$ cat src/rtl/axis_pkt_gen.sv
// rtl/axis_pkt_gen.sv - AXI-Stream test packet generator with sequence-stamped payload
// Packets carry an incrementing byte pattern; beat 0 holds the sequence number and byte size.
module axis_pkt_gen #(
   parameter int TDATA_WIDTH = 512,
   parameter int TKEEP_WIDTH = 64,
   parameter int TUSER_WIDTH = 1
) (
   input  logic                   xdma_clk,
   input  logic                   xdma_reset,
   input  logic                   start,
   input  logic                   stop,
   input  logic [15:0]            pkt_size,
   input  logic [31:0]            pkt_interval,
   input  logic [31:0]            pkt_num,
   output logic                   m_axis_tvalid,
   input  logic                   m_axis_tready,
   output logic [TDATA_WIDTH-1:0] m_axis_tdata,
   output logic [TKEEP_WIDTH-1:0] m_axis_tkeep,
   output logic                   m_axis_tlast,
   output logic [TUSER_WIDTH-1:0] m_axis_tuser,
   output logic                   busy,
   output logic [31:0]            sent_pkt_count,
   output logic [31:0]            sent_beat_count
);

   typedef enum logic [1:0] {IDLE, SEND, GAP} state_t;

   state_t      state_q, state_d;
   logic [15:0] size_q, size_d;
   logic [31:0] interval_q, interval_d;
   logic [31:0] num_q, num_d;
   logic [31:0] gap_q, gap_d;
   logic [31:0] pkt_cnt_q, pkt_cnt_d;
   logic [31:0] beat_cnt_q, beat_cnt_d;
   logic [9:0]  beat_q, beat_d;
   logic        stop_pend_q, stop_pend_d;

   logic [15:0]            size_eff;
   logic [15:0]            size_m1;
   logic                   last_beat;
   logic [31:0]            pkt_cnt_inc;
   logic [TDATA_WIDTH-1:0] data_raw;
   logic [TKEEP_WIDTH-1:0] keep_last;

   // size_m1 gives both the last beat index and the last-beat byte count minus one
   assign size_eff    = (size_q == 16'd0) ? 16'd64 : size_q;
   assign size_m1     = size_eff - 16'd1;
   assign last_beat   = (beat_q == size_m1[15:6]);
   assign pkt_cnt_inc = pkt_cnt_q + 32'd1;

   always_comb begin
      data_raw  = '0;
      keep_last = '0;
      for (int i = 0; i < TKEEP_WIDTH; i++) begin
         data_raw[i*8 +: 8] = {beat_q[1:0], 6'(i)};
         keep_last[i]       = (6'(i) <= size_m1[5:0]);
      end
      if (beat_q == 10'd0) begin
         data_raw[31:0]  = pkt_cnt_q;
         data_raw[63:32] = {16'd0, size_eff};
      end
   end

   always_comb begin
      state_d     = state_q;
      size_d      = size_q;
      interval_d  = interval_q;
      num_d       = num_q;
      gap_d       = gap_q;
      pkt_cnt_d   = pkt_cnt_q;
      beat_cnt_d  = beat_cnt_q;
      beat_d      = beat_q;
      stop_pend_d = stop_pend_q;
      unique case (state_q)
         IDLE: begin
            if (start && !stop) begin
               size_d      = pkt_size;
               interval_d  = pkt_interval;
               num_d       = pkt_num;
               pkt_cnt_d   = 32'd0;
               beat_cnt_d  = 32'd0;
               beat_d      = 10'd0;
               stop_pend_d = 1'b0;
               state_d     = SEND;
            end
         end
         SEND: begin
            if (stop) stop_pend_d = 1'b1;
            if (m_axis_tready) begin
               beat_cnt_d = beat_cnt_q + 32'd1;
               if (last_beat) begin
                  pkt_cnt_d = pkt_cnt_inc;
                  beat_d    = 10'd0;
                  if ((num_q != 32'd0 && pkt_cnt_inc == num_q) || stop_pend_q || stop) begin
                     state_d     = IDLE;
                     stop_pend_d = 1'b0;
                  end else if (interval_q != 32'd0) begin
                     state_d = GAP;
                     gap_d   = interval_q - 32'd1;
                  end
               end else begin
                  beat_d = beat_q + 10'd1;
               end
            end
         end
         GAP: begin
            if (stop) begin
               state_d     = IDLE;
               stop_pend_d = 1'b0;
            end else if (gap_q == 32'd0) begin
               state_d = SEND;
            end else begin
               gap_d = gap_q - 32'd1;
            end
         end
         default: state_d = IDLE;
      endcase
   end

   always_ff @(posedge xdma_clk) begin
      if (xdma_reset) begin
         state_q     <= IDLE;
         size_q      <= '0;
         interval_q  <= '0;
         num_q       <= '0;
         gap_q       <= '0;
         pkt_cnt_q   <= '0;
         beat_cnt_q  <= '0;
         beat_q      <= '0;
         stop_pend_q <= 1'b0;
      end else begin
         state_q     <= state_d;
         size_q      <= size_d;
         interval_q  <= interval_d;
         num_q       <= num_d;
         gap_q       <= gap_d;
         pkt_cnt_q   <= pkt_cnt_d;
         beat_cnt_q  <= beat_cnt_d;
         beat_q      <= beat_d;
         stop_pend_q <= stop_pend_d;
      end
   end

   // Stream outputs are pure decodes of registered state, so they hold during stalls
   assign m_axis_tvalid   = (state_q == SEND);
   assign m_axis_tlast    = (state_q == SEND) && last_beat;
   assign m_axis_tdata    = (state_q == SEND) ? data_raw : '0;
   assign m_axis_tkeep    = (state_q != SEND) ? '0 : (last_beat ? keep_last : '1);
   assign m_axis_tuser    = '0;
   assign busy            = (state_q != IDLE);
   assign sent_pkt_count  = pkt_cnt_q;
   assign sent_beat_count = beat_cnt_q;

endmodule
$ cat config.mk
export PLATFORM = ihp-sg13g2
export DESIGN_NAME = axis_pkt_gen
export DESIGN_NICKNAME = d
export VERILOG_FILES = /design/src/rtl/axis_pkt_gen.sv
export SDC_FILE = /design/constraint.sdc
export NUM_CORES = 1
export LEC_CHECK = 0
export BUFFER_PORTS_ARGS = -buffer_cell sg13g2_buf_2
export CAP_MARGIN = 30
export CORE_UTILIZATION = 56
export CTS_CLUSTER_SIZE = 4
export DETAILED_ROUTE_END_ITERATION = 8
export PLACE_DENSITY = 0.85
export RECOVER_POWER = 50
export SYNTH_ARGS = -nofsm -noshare
export SYNTH_HDL_FRONTEND = slang
export SYNTH_SLANG_ARGS = --single-unit
$ cat constraint.sdc
create_clock -name xdma_clk -period 7.3 [get_ports xdma_clk]
set_input_delay 0.365 -clock xdma_clk [delete_from_list [all_inputs] [get_ports xdma_clk]]
set_output_delay 0.365 -clock xdma_clk [all_outputs]
set_load 0.02 [all_outputs]
==> results of run 1 <==
-- sequential cells by signal, indices dropped and copies added (netlist names) --
signal and count:
state_q 2, gap_q 32, stop_pend_q 1, interval_q 32
size_q 16, num_q 32, sent_beat_count 32, beat_q 10
sent_pkt_count 32
-- power by group through the flow --
| stage | logic (uW) | clock network, uW | registers, uW |
|---|---|---|---|
| 3_3_place_gp | 2030 | 0 | 1600 |
| 4_1_cts | 2090 | 993 | 1590 |
| 6_report | 2050 | 992 | 1590 |
| 5_1_grt | 2210 | 1040 | 1600 |
| 2_1_floorplan | 1650 | 0 | 1560 |
| 3_5_place_dp | 2070 | 0 | 1610 |
-- worst max-delay path by stage --
stage	startpoint	end	slack, ps	cells past startpoint
final	size_q[3]	m_axis_tkeep[29]	3830	14
after global routing	size_q[3]	m_axis_tkeep[29]	3570	14
after CTS	size_q[3]	m_axis_tkeep[29]	4060	14
after detailed placement	sent_pkt_count[3]	gap_q[14]	4130	13
after global placement	sent_pkt_count[3]	gap_q[14]	4340	13
after floorplan	state_q[1]	m_axis_tdata[14]	4050	9
-- critical path, stage by stage (launching register included) --
cell,delay [ps]
dfrbpq_1,230
or4_1,250
buf_1,160
nor3_1,210
xor2_1,150
a221oi_1,90
nor3_1,280
and2_1,230
buf_1,190
nor2b_1,250
buf_1,190
a21oi_1,140
nand2b_1,140
or2_1,120
buf_2,100
-- metrics by stage --
step	area [sq um]	worst slack [ps]	util [%]
floorplan	31560	4051	-
global placement	31980	4340	63.16
detailed placement	31980	4132	63.16
CTS	33500	4058	66.17
global route	33090	3571	65.35
finish	33090	3828	65.35
-- final cells by class --
type	instances	share of cell area, %
tie cells	353	7.743
clock buffers	49	4.546
flip-flops and latches	189	27.98
multi-input cells	1379	40.05
clock inverters	3	0.04935
repair buffers	762	18.62
inverters	61	1.004
-- layout by cell type (no fill, tap or decap), types with 28 or more instances in the layout --
cell type	synthesis	routed
a21o_1	40	40
a21oi_1	234	234
a22oi_1	28	28
and2_1	76	76
buf_1	640	414
buf_2	52	348
buf_8	21	33
dfrbpq_1	189	189
inv_1	60	64
mux2_1	31	31
nand2_1	249	249
nand2b_1	28	28
nand3_1	48	48
nand3b_1	28	28
nand4_1	33	33
nor2_1	163	163
nor2b_1	30	30
nor3_1	59	62
o21ai_1	127	127
or2_1	29	29
tiehi	1	189
tielo	1	164
xnor2_1	52	52
-- layer usage --
metal | wire length [um] | global-route usage, % | share of wire, %
Metal5 | 345 | 0.05008 | 0.42
Metal4 | 5258 | 1.088 | 6.4
Metal3 | 35590 | 22.57 | 44
Metal2 | 40610 | 37.23 | 50
-- logic make-up after synthesis --
logic type / after synthesis / share of synthesized area (%)
other cells: 2 / 0.05004
mux: 31 / 1.939
simple gates: 826 / 25.07
xor+xnor: 76 / 3.803
compound gates: 446 / 14.94
flops: 189 / 31.92
buf+inv: 799 / 22.28
==> impl_results.md, run 1 <==
- H-tree depth: 5
- Reg2reg setup slack: 3990 ps
- Main synth FF type: dfrbpq_1
- Mean routed wirelength per cell: 29.26 um
- Finished Layout Cells: 2796
- Net Sw Power: 1797 uW
- Endpoints failing hold: 0
- Vias in the first global route: 15550
- # clock sinks: 189
- Tot Pwr: 4639 uW
- Status: finished, violations left
- Worst slew margin: 78.88%
- Grt ovf: 0
- DRC: 0
- Max-fanout violation count: 1
- Actual slew at the worst max-slew pin: 529.7 ps
- PD cells: 140.2 nW/um^2
- Initial Util: 57.29%
- Sequential share of power: 34.4%
- Hold path cells: 2
- Max Cap Viol: 0
- Worst Path Required: 6930 ps
- Most frequent cell after synthesis: buf_1
- First-pass GRT wire length: 119400 um
- Worst hold path startpoint: xdma_reset
- Initial DRT Pass Iterations: 5
- Crit path max fanout: 8
- Static leakage: 1.254 uW
- Startpoint types: flip-flop
- Worst VDD drop: 2.993 mV
- Die height: 262.6 um
- Post-CTS Hold Buffers: 0
- Reg2Reg Depth: 13
- Leading area contributor after synthesis: dfrbpq_1
- Via/cell ratio: 5.828
- Clock slew at reported path FFs: 30 ps
- Hold endpoint: sent_beat_count[0]
- Tcrit/Tclk final: 47.57%
- Min cycle time layout: 3472 ps
- Worst min path class: in2reg
- Final setup fails: 0
- Fmax: 288.0 MHz
- Synth area leaders: dfrbpq_1, buf_1, a21oi_1, nand2_1, nor2_1
- HPWL after detailed placement: 68650 um
- Post-CTS Repair Setup Buffers: 0
- Std cell rows: 59
- DR vias: 16300
- Share of cells above drive strength 1: 14.91%
- Ant. Diodes: 0
- Worst reg2reg path startpoint: sent_pkt_count[3]
- CP arrival: 3110 ps
- I/O Buffers: 564
- CORE AREA: 50630 sq um
- Post-synthesis cell count: 2369
- Total CTS buffers: 49
- Antenna Violating Nets Remaining: 0
- Synthesis-stage register bit count: 189
- Tap cells: 0
- Kind of critical path: reg2out
- CTS tree: built
- Placer Congestion: 0.6597
- Overall routed net length: 81810 um
- Final hold slack: 160.7 ps
- Critical path capture point type: output port
- Area Growth Syn to Fin: 14.05%
- Die width: 262.6 um
- Final max-slew violation count: 0
- Largest net degree at the start of global routing: 17
- Clk buf depth: 3
- Clock network power share: 21.4%
- Internal Pwr Total: 2841 uW
- Synth unique cells: 40
- Clk_skew: 11.33 ps
- Tot GR Track Use: 14.84%
- Die area: 68960 sq um
- Final TNS setup: 0 ps
- Combinational Power Share: 44.2%
- # resized after CTS: 0
- Critical R2R Capture: gap_q[14]
- Synth Cell Area: 29010 sq um
- Dpl cells: 2744
- RSZ-0062 raised after global routing: no
- Failing checks: fanout limit
- Initial DRC count: 1414
- I/O pin count: 729
- Register Area: 9259 sq um
- Syn avg cell area: 12.25 sq um
- Synth top area share: 31.92%
- Clock Latency Late Sink: 380 ps
- Final nets: 2880
- Yosys warns: 1
- Register area share after synthesis: 31.92%
- Top post-synthesis cells by count: buf_1, nand2_1, a21oi_1, dfrbpq_1, nor2_1
- Root Driver: buf_8
- Initial antenna violation count: 0
- Sw Ratio: 38.74%
- Layout fillers: 2750
- Footprint of the multi-input gates: 13250 sq um
Power figures use the tool's default switching activity.
==> run 2, diff against run 1 <==
--- a/config.mk
+++ b/config.mk
@@ -7,10 +7,10 @@
 export LEC_CHECK = 0
 export BUFFER_PORTS_ARGS = -buffer_cell sg13g2_buf_2
 export CAP_MARGIN = 30
-export CORE_UTILIZATION = 56
+export CORE_UTILIZATION = 52
 export CTS_CLUSTER_SIZE = 4
 export DETAILED_ROUTE_END_ITERATION = 8
-export PLACE_DENSITY = 0.85
+export PLACE_DENSITY = 0.8
 export RECOVER_POWER = 50
 export SYNTH_ARGS = -nofsm -noshare
 export SYNTH_HDL_FRONTEND = slang
==> constraint.sdc (replaced) <==
create_clock -name xdma_clk -period 3.5 [get_ports xdma_clk]
set_input_delay 0.175 -clock xdma_clk [delete_from_list [all_inputs] [get_ports xdma_clk]]
set_output_delay 0.175 -clock xdma_clk [all_outputs]
set_load 0.02 [all_outputs]
==> run 2 against run 1 <==
  * The flow still finishes with violations (fanout limit)
  * Total power up 110%
  * Design area rose by 3.5%
  * Worst setup slack got worse by 3400 ps
  * Cell count rose by 2.4%
  * Non-clock buffer count is 68 higher
  * Largest power group unchanged
==> impl_results.md, run 2 (synthesis results as in run 1) <==
- Status: finished, violations left
- Failing checks: fanout limit
- DRC: 0
- Fmax: 326.7 MHz
- Commonest non-fill, non-tap cell in the layout: buf_1
- Worst min path class: in2reg
- Overall routed net length: 81690 um
- Most frequent cells in the layout: buf_1, buf_2, nand2_1, a21oi_1
- CP arrival: 2890 ps
- Max Cap Viol: 0
- Sw Ratio: 38.37%
- Actual slew at the worst max-slew pin: 465.2 ps
- Clock slew at reported path FFs: 30 ps
- Initial antenna violation count: 0
- Die area: 73550 sq um
- CORE AREA: 55230 sq um
- # clock sinks: 189
- Clock Latency Late Sink: 380 ps
- Antenna Violating Nets Remaining: 0
- Layout fillers: 3070
- Grt ovf: 0
- Root Driver: buf_8
- Placer Congestion: 0.6388
- Kind of critical path: reg2out
- Tot Pwr: 9693 uW
- Post-CTS Repair Setup Buffers: 0
- Clock network power share: 21.2%
- Initial Util: 52.52%
- # resized after CTS: 0
- RSZ-0062 raised after global routing: no
- Share of cells above drive strength 1: 14.46%
- Final nets: 2948
- Startpoint types: flip-flop
- HPWL after detailed placement: 66500 um
- Area Growth Syn to Fin: 17.99%
- Initial DRT Pass Iterations: 5
- Die width: 271.2 um
- Critical R2R Capture: gap_q[19]
- Reg2Reg Depth: 13
- Critical path capture point type: output port
- CP Launch Point: size_q[7]
- Static leakage: 1.490 uW
- Min cycle time layout: 3061 ps
- I/O pin count: 729
- Final setup fails: 0
- Max-fanout violation count: 1
- Die height: 271.2 um
- Worst reg2reg path startpoint: sent_pkt_count[7]
- Internal Pwr Total: 5973 uW
- Largest net degree at the start of global routing: 17
- Worst slew margin: 81.45%
- Vias in the first global route: 15690
- Setup crit end: m_axis_tkeep[53]
- Final max-slew violation count: 0
- Clk buf depth: 3
- Tap cells: 0
- Final TNS setup: 0 ps
- Endpoints failing hold: 0
- Reg2reg setup slack: 600 ps
- First-pass GRT wire length: 118300 um
- Initial DRC count: 1200
- Worst Path Required: 3320 ps
- Via/cell ratio: 5.744
- Tot GR Track Use: 13.64%
- Clk_skew: 6.978 ps
- Crit path max fanout: 8
- Net Sw Power: 3719 uW
- Combinational Power Share: 44.4%
- PD cells: 283.2 nW/um^2
- H-tree depth: 5
- Std cell rows: 62
- Ant. Diodes: 0
- Total CTS buffers: 49
- Sequential share of power: 34.3%
- Worst VDD drop: 5.240 mV
- Tcrit/Tclk final: 87.46%
- DR vias: 16450
- CTS tree: built
- I/O Buffers: 564
- Mean routed wirelength per cell: 28.52 um
==> run 2: changes by cell type in the layout (fill, tap and decap cells not counted), sizes merged <==
cell         before  now
buf             811  808
dlygate4sd3       0   71
==> run 2: worst max-delay path, stage by stage, from the launching register on <==
cell	delay, ps
dfrbpq_1	250
nor4_2	290
nand3b_1	240
nand3_1	100
mux2_1	180
nor3_2	170
and2_1	200
buf_1	200
nor2b_1	210
buf_1	190
a21oi_1	130
a21o_1	150
or2_1	110
buf_2	100
==> run 2: repair_timing <==
| item | CTS | global route |
|---|---|---|
| hold buffers | 70 | 1 |
| setup endpoints to repair | 0 | 0 |
| endpoints found under the hold margin | 72 | 1 |
==> run 2: cell type report <==
class	count	area (sq um)	area share [%]
flip-flops and latches	189	9259	27.05
tie cells	353	2562	7.484
inverters	61	333.9	0.9753
multi-input cells	1379	13270	38.76
repair buffers	830	7288	21.29
clock inverters	3	16.33	0.04770
clock buffers	49	1504	4.394
==> run 2: metrics by stage <==
step                setup WS (ps)  util (%)  area [sq um]  cells  hold slack [ps]
floorplan                   441.2         -         31560   2720            280.1
global placement            805.8     57.87         31960   2741            301.2
detailed placement          693.3     57.87         31960   2741            304.9
CTS                         436.7     62.69         34630   2863           0.6325
global route                155.3     61.97         34230   2864            4.708
finish                      438.7     61.97         34230   2864            21.70
==> run 2: routing by layer <==
metal,wire length (um),part of all wire [%],global-route usage (%),up-vias
Metal1,-,-,-,8046
Metal4,4586,5.6,0.7541,31
Metal2,40560,50,33.91,7651
Metal5,236,0.29,0.01886,-
Metal3,36310,44,21.17,722
==> run 2: power groups by stage <==
stage	logic, uW	clock network (uW)	registers [uW]
floorplan	3430	0	3240
global placement	4200	0	3340
detailed placement	4290	0	3350
CTS	4360	2080	3320
global route	4620	2170	3340
finish	4310	2060	3330
==> run 2: how the worst min path moves through the flow <==
stage | slack [ps] | end | cells after the start | startpoint
6_report | 20 | num_q[11] | 3 | pkt_num[11]
5_1_grt | 5 | num_q[11] | 3 | pkt_num[11]
4_1_cts | 0.6 | num_q[6] | 3 | pkt_num[6]
3_5_place_dp | 300 | gap_q[21] | 2 | gap_q[21]
3_3_place_gp | 300 | gap_q[21] | 2 | gap_q[21]
2_1_floorplan | 280 | gap_q[6] | 2 | gap_q[6]
==> run 3, diff against run 2 <==
--- a/config.mk
+++ b/config.mk
@@ -10,6 +10,7 @@
 export CORE_UTILIZATION = 52
 export CTS_CLUSTER_SIZE = 4
 export DETAILED_ROUTE_END_ITERATION = 8
+export GPL_TIMING_DRIVEN = 0
 export PLACE_DENSITY = 0.8
 export RECOVER_POWER = 50
 export SYNTH_ARGS = -nofsm -noshare
==> constraint.sdc (replaced) <==
create_clock -name xdma_clk -period 3.5 [get_ports xdma_clk]
set_input_delay 0.175 -clock xdma_clk [delete_from_list [all_inputs] [get_ports xdma_clk]]
set_output_delay 0.175 -clock xdma_clk [all_outputs]
set_load 0.005 [all_outputs]
==> run 3 against run 2 <==
  * The flow still finishes with violations (fanout limit)
  * Die area unchanged
  * Wire length increased by 20%
  * Via count increased by 18%
  * Total power increased by 2.0%
  * Cell count increased by 25%
  * First-iteration DRC count increased by 31%
  * Clock power about the same
  * Largest cell class is now buffers
==> impl_results.md, run 3 (synthesis results as in run 1) <==
- Worst slew margin: 82.52%
- Placer Congestion: 0.5967
- Largest net degree at the start of global routing: 17
- Tot Pwr: 9886 uW
- CP max stage delay: 250 ps
- Endpoints failing hold: 0
- RSZ-0062 raised after global routing: no
- Status: finished, violations left
- DR vias: 19390
- Crit path max fanout: 8
- Clk_skew: 8.266 ps
- Kind of critical path: reg2reg
- Worst path top cell family by delay: buffers and inverters
- Area Growth Syn to Fin: 38.66%
- Initial antenna violation count: 0
- Post-layout instance area: 40230 sq um
- Critical R2R Capture: sent_pkt_count[29]
- Tcrit/Tclk final: 92.47%
- # clock sinks: 189
- Worst VDD drop: 16.73 mV
- DP Worst Slack: 116.8 ps
- Actual slew at the worst max-slew pin: 438.3 ps
- I/O pin count: 729
- Grt ovf: 0
- PD cells: 245.8 nW/um^2
- Most frequent cells in the layout: buf_1, buf_2, nand2_1, a21oi_1
- Die area: 73550 sq um
- Hold endpoint: gap_q[25]
- Clk buf depth: 3
- Overall routed net length: 98320 um
- Crit path top cell by count: buf_1
- HPWL after detailed placement: 80940 um
- CP Launch Point: size_q[1]
- Commonest non-fill, non-tap cell in the layout: buf_1
- Worst hold path startpoint: xdma_reset
- Routed wl Metal4: 7530 um
- Register Area: 9259 sq um
- Fin util: 72.83%
- Initial Util: 52.52%
- CTS tree: built
- Clock Latency Late Sink: 380 ps
- Layout fillers: 2840
- Die width: 271.2 um
- Finished Layout Cells: 3575
- Ant. Diodes: 0
- Tot GR Track Use: 16.69%
- Startpoint types: flip-flop
- Static leakage: 1.180 uW
- Total CTS buffers: 49
- Std cell rows: 62
- Slowest cell on the critical path: or4_1
- Critical path capture point type: flip-flop
- Root Driver: buf_8
- First-pass GRT wire length: 140800 um
- Worst setup margin: 263.7 ps
- Clock slew at reported path FFs: 30 ps
- Worst Path Required: 3750 ps
- Number of buffers and inverters on the critical path: 12
- Worst path cell trace: buf_16, buf_1, or4_1, buf_8, buf_1, or4_1, buf_1, nor3_1, mux2_1, o21ai_1, and2_1, buf_8, buf_16, buf_2, nand2_1, buf_4, buf_1, buf_4, buf_1, o21ai_1, nand2_1, a21oi_1
- Reg2reg setup slack: 260 ps
- Antenna Violating Nets Remaining: 0
- I/O Buffers: 561
- CP arrival: 3490 ps
- Mean routed wirelength per cell: 27.50 um
- Max Cap Viol: 0
- Max-fanout violation count: 1
- CORE AREA: 55230 sq um
- Failing checks: fanout limit
- Final setup fails: 0
- Min cycle time layout: 3236 ps
- DRC: 0
- Die height: 271.2 um
- Worst reg2reg path startpoint: size_q[1]
- Final max-slew violation count: 0
- Reg2Reg Depth: 22
- Initial DRC count: 1569
- Dpl cells: 3441
- Placed Instance Area: 37810 sq um
- Tap cells: 0
- Share of cells above drive strength 1: 14.04%
- Metal2 Wirelength: 47690 um
- Vias in the first global route: 18170
- Footprint of the multi-input gates: 13270 sq um
- Final nets: 3659
- Metal3 Wirelength: 42970 um
- Fmax: 309.0 MHz
- Via/cell ratio: 5.423
- Worst min path class: in2reg
- Hold path cells: 5
- H-tree depth: 5
- Initial DRT Pass Iterations: 5
## run 3: changes by cell type in the layout (fill, tap and decap cells not counted), sizes merged
| cell | before | now |
|---|---|---|
| buf | 808 | 1509 |
| dlygate4sd2 | 0 | 1 |
| dlygate4sd3 | 71 | 80 |
## run 3: cell type report
class / count / share of cell area (%)
plain buffers: 738 / 15.16
clock buffers: 49 / 3.739
clock inverters: 3 / 0.04059
inverters: 61 / 0.8254
multi-input cells: 1379 / 32.98
flip-flops and latches: 189 / 23.02
tie cells: 353 / 6.369
repair buffers: 803 / 17.87
## run 3: what timing repair did
| item | in CTS | in global routing |
|---|---|---|
| setup buffers | 0 | 2 |
| gates resized for setup | 0 | 2 |
| setup endpoints to repair | 0 | 17 |
| hold endpoints to repair | 80 | 0 |
| hold buffers | 80 | 0 |
## run 3: per-stage QoR
step	setup TNS [ps]	hold WS, ps
2_1_floorplan	0	280.1
3_3_place_gp	-27520	299.2
4_1_cts	0	104.2
6_report	0	143.5
3_5_place_dp	0	301.8
5_1_grt	0	105.3
## run 3: worst max-delay path by stage
| stage | depth (start not counted) | endpoint |
|---|---|---|
| floorplan | 9 | m_axis_tdata[14] |
| global placement | 10 | m_axis_tdata[22] |
| detailed placement | 20 | gap_q[23] |
| CTS | 20 | gap_q[19] |
| global route | 22 | sent_pkt_count[1] |
| finish | 22 | sent_pkt_count[29] |
## run 3: power breakdown
part	switching (uW)	total (uW)	internal, uW
sequential	72.1	3250	3170
combinational	2620	4570	1940
clock	712	2070	1360
## run 3: worst min-delay path, cell delays in order
cell and delay [ps]:
buf_1 100, a21oi_1 50, and3_1 80, o21ai_1 40
o21ai_1 40
## run 3: per-layer routing
| layer | GRT usage [%] | share of wire [%] | vias to the layer above |
|---|---|---|---|
| Metal5 | 0 | 0.13 | - |
| Metal4 | 1.514 | 7.7 | 20 |
| Metal3 | 25.79 | 44 | 947 |
| Metal2 | 41.09 | 49 | 8927 |
| Metal1 | - | - | 9495 |
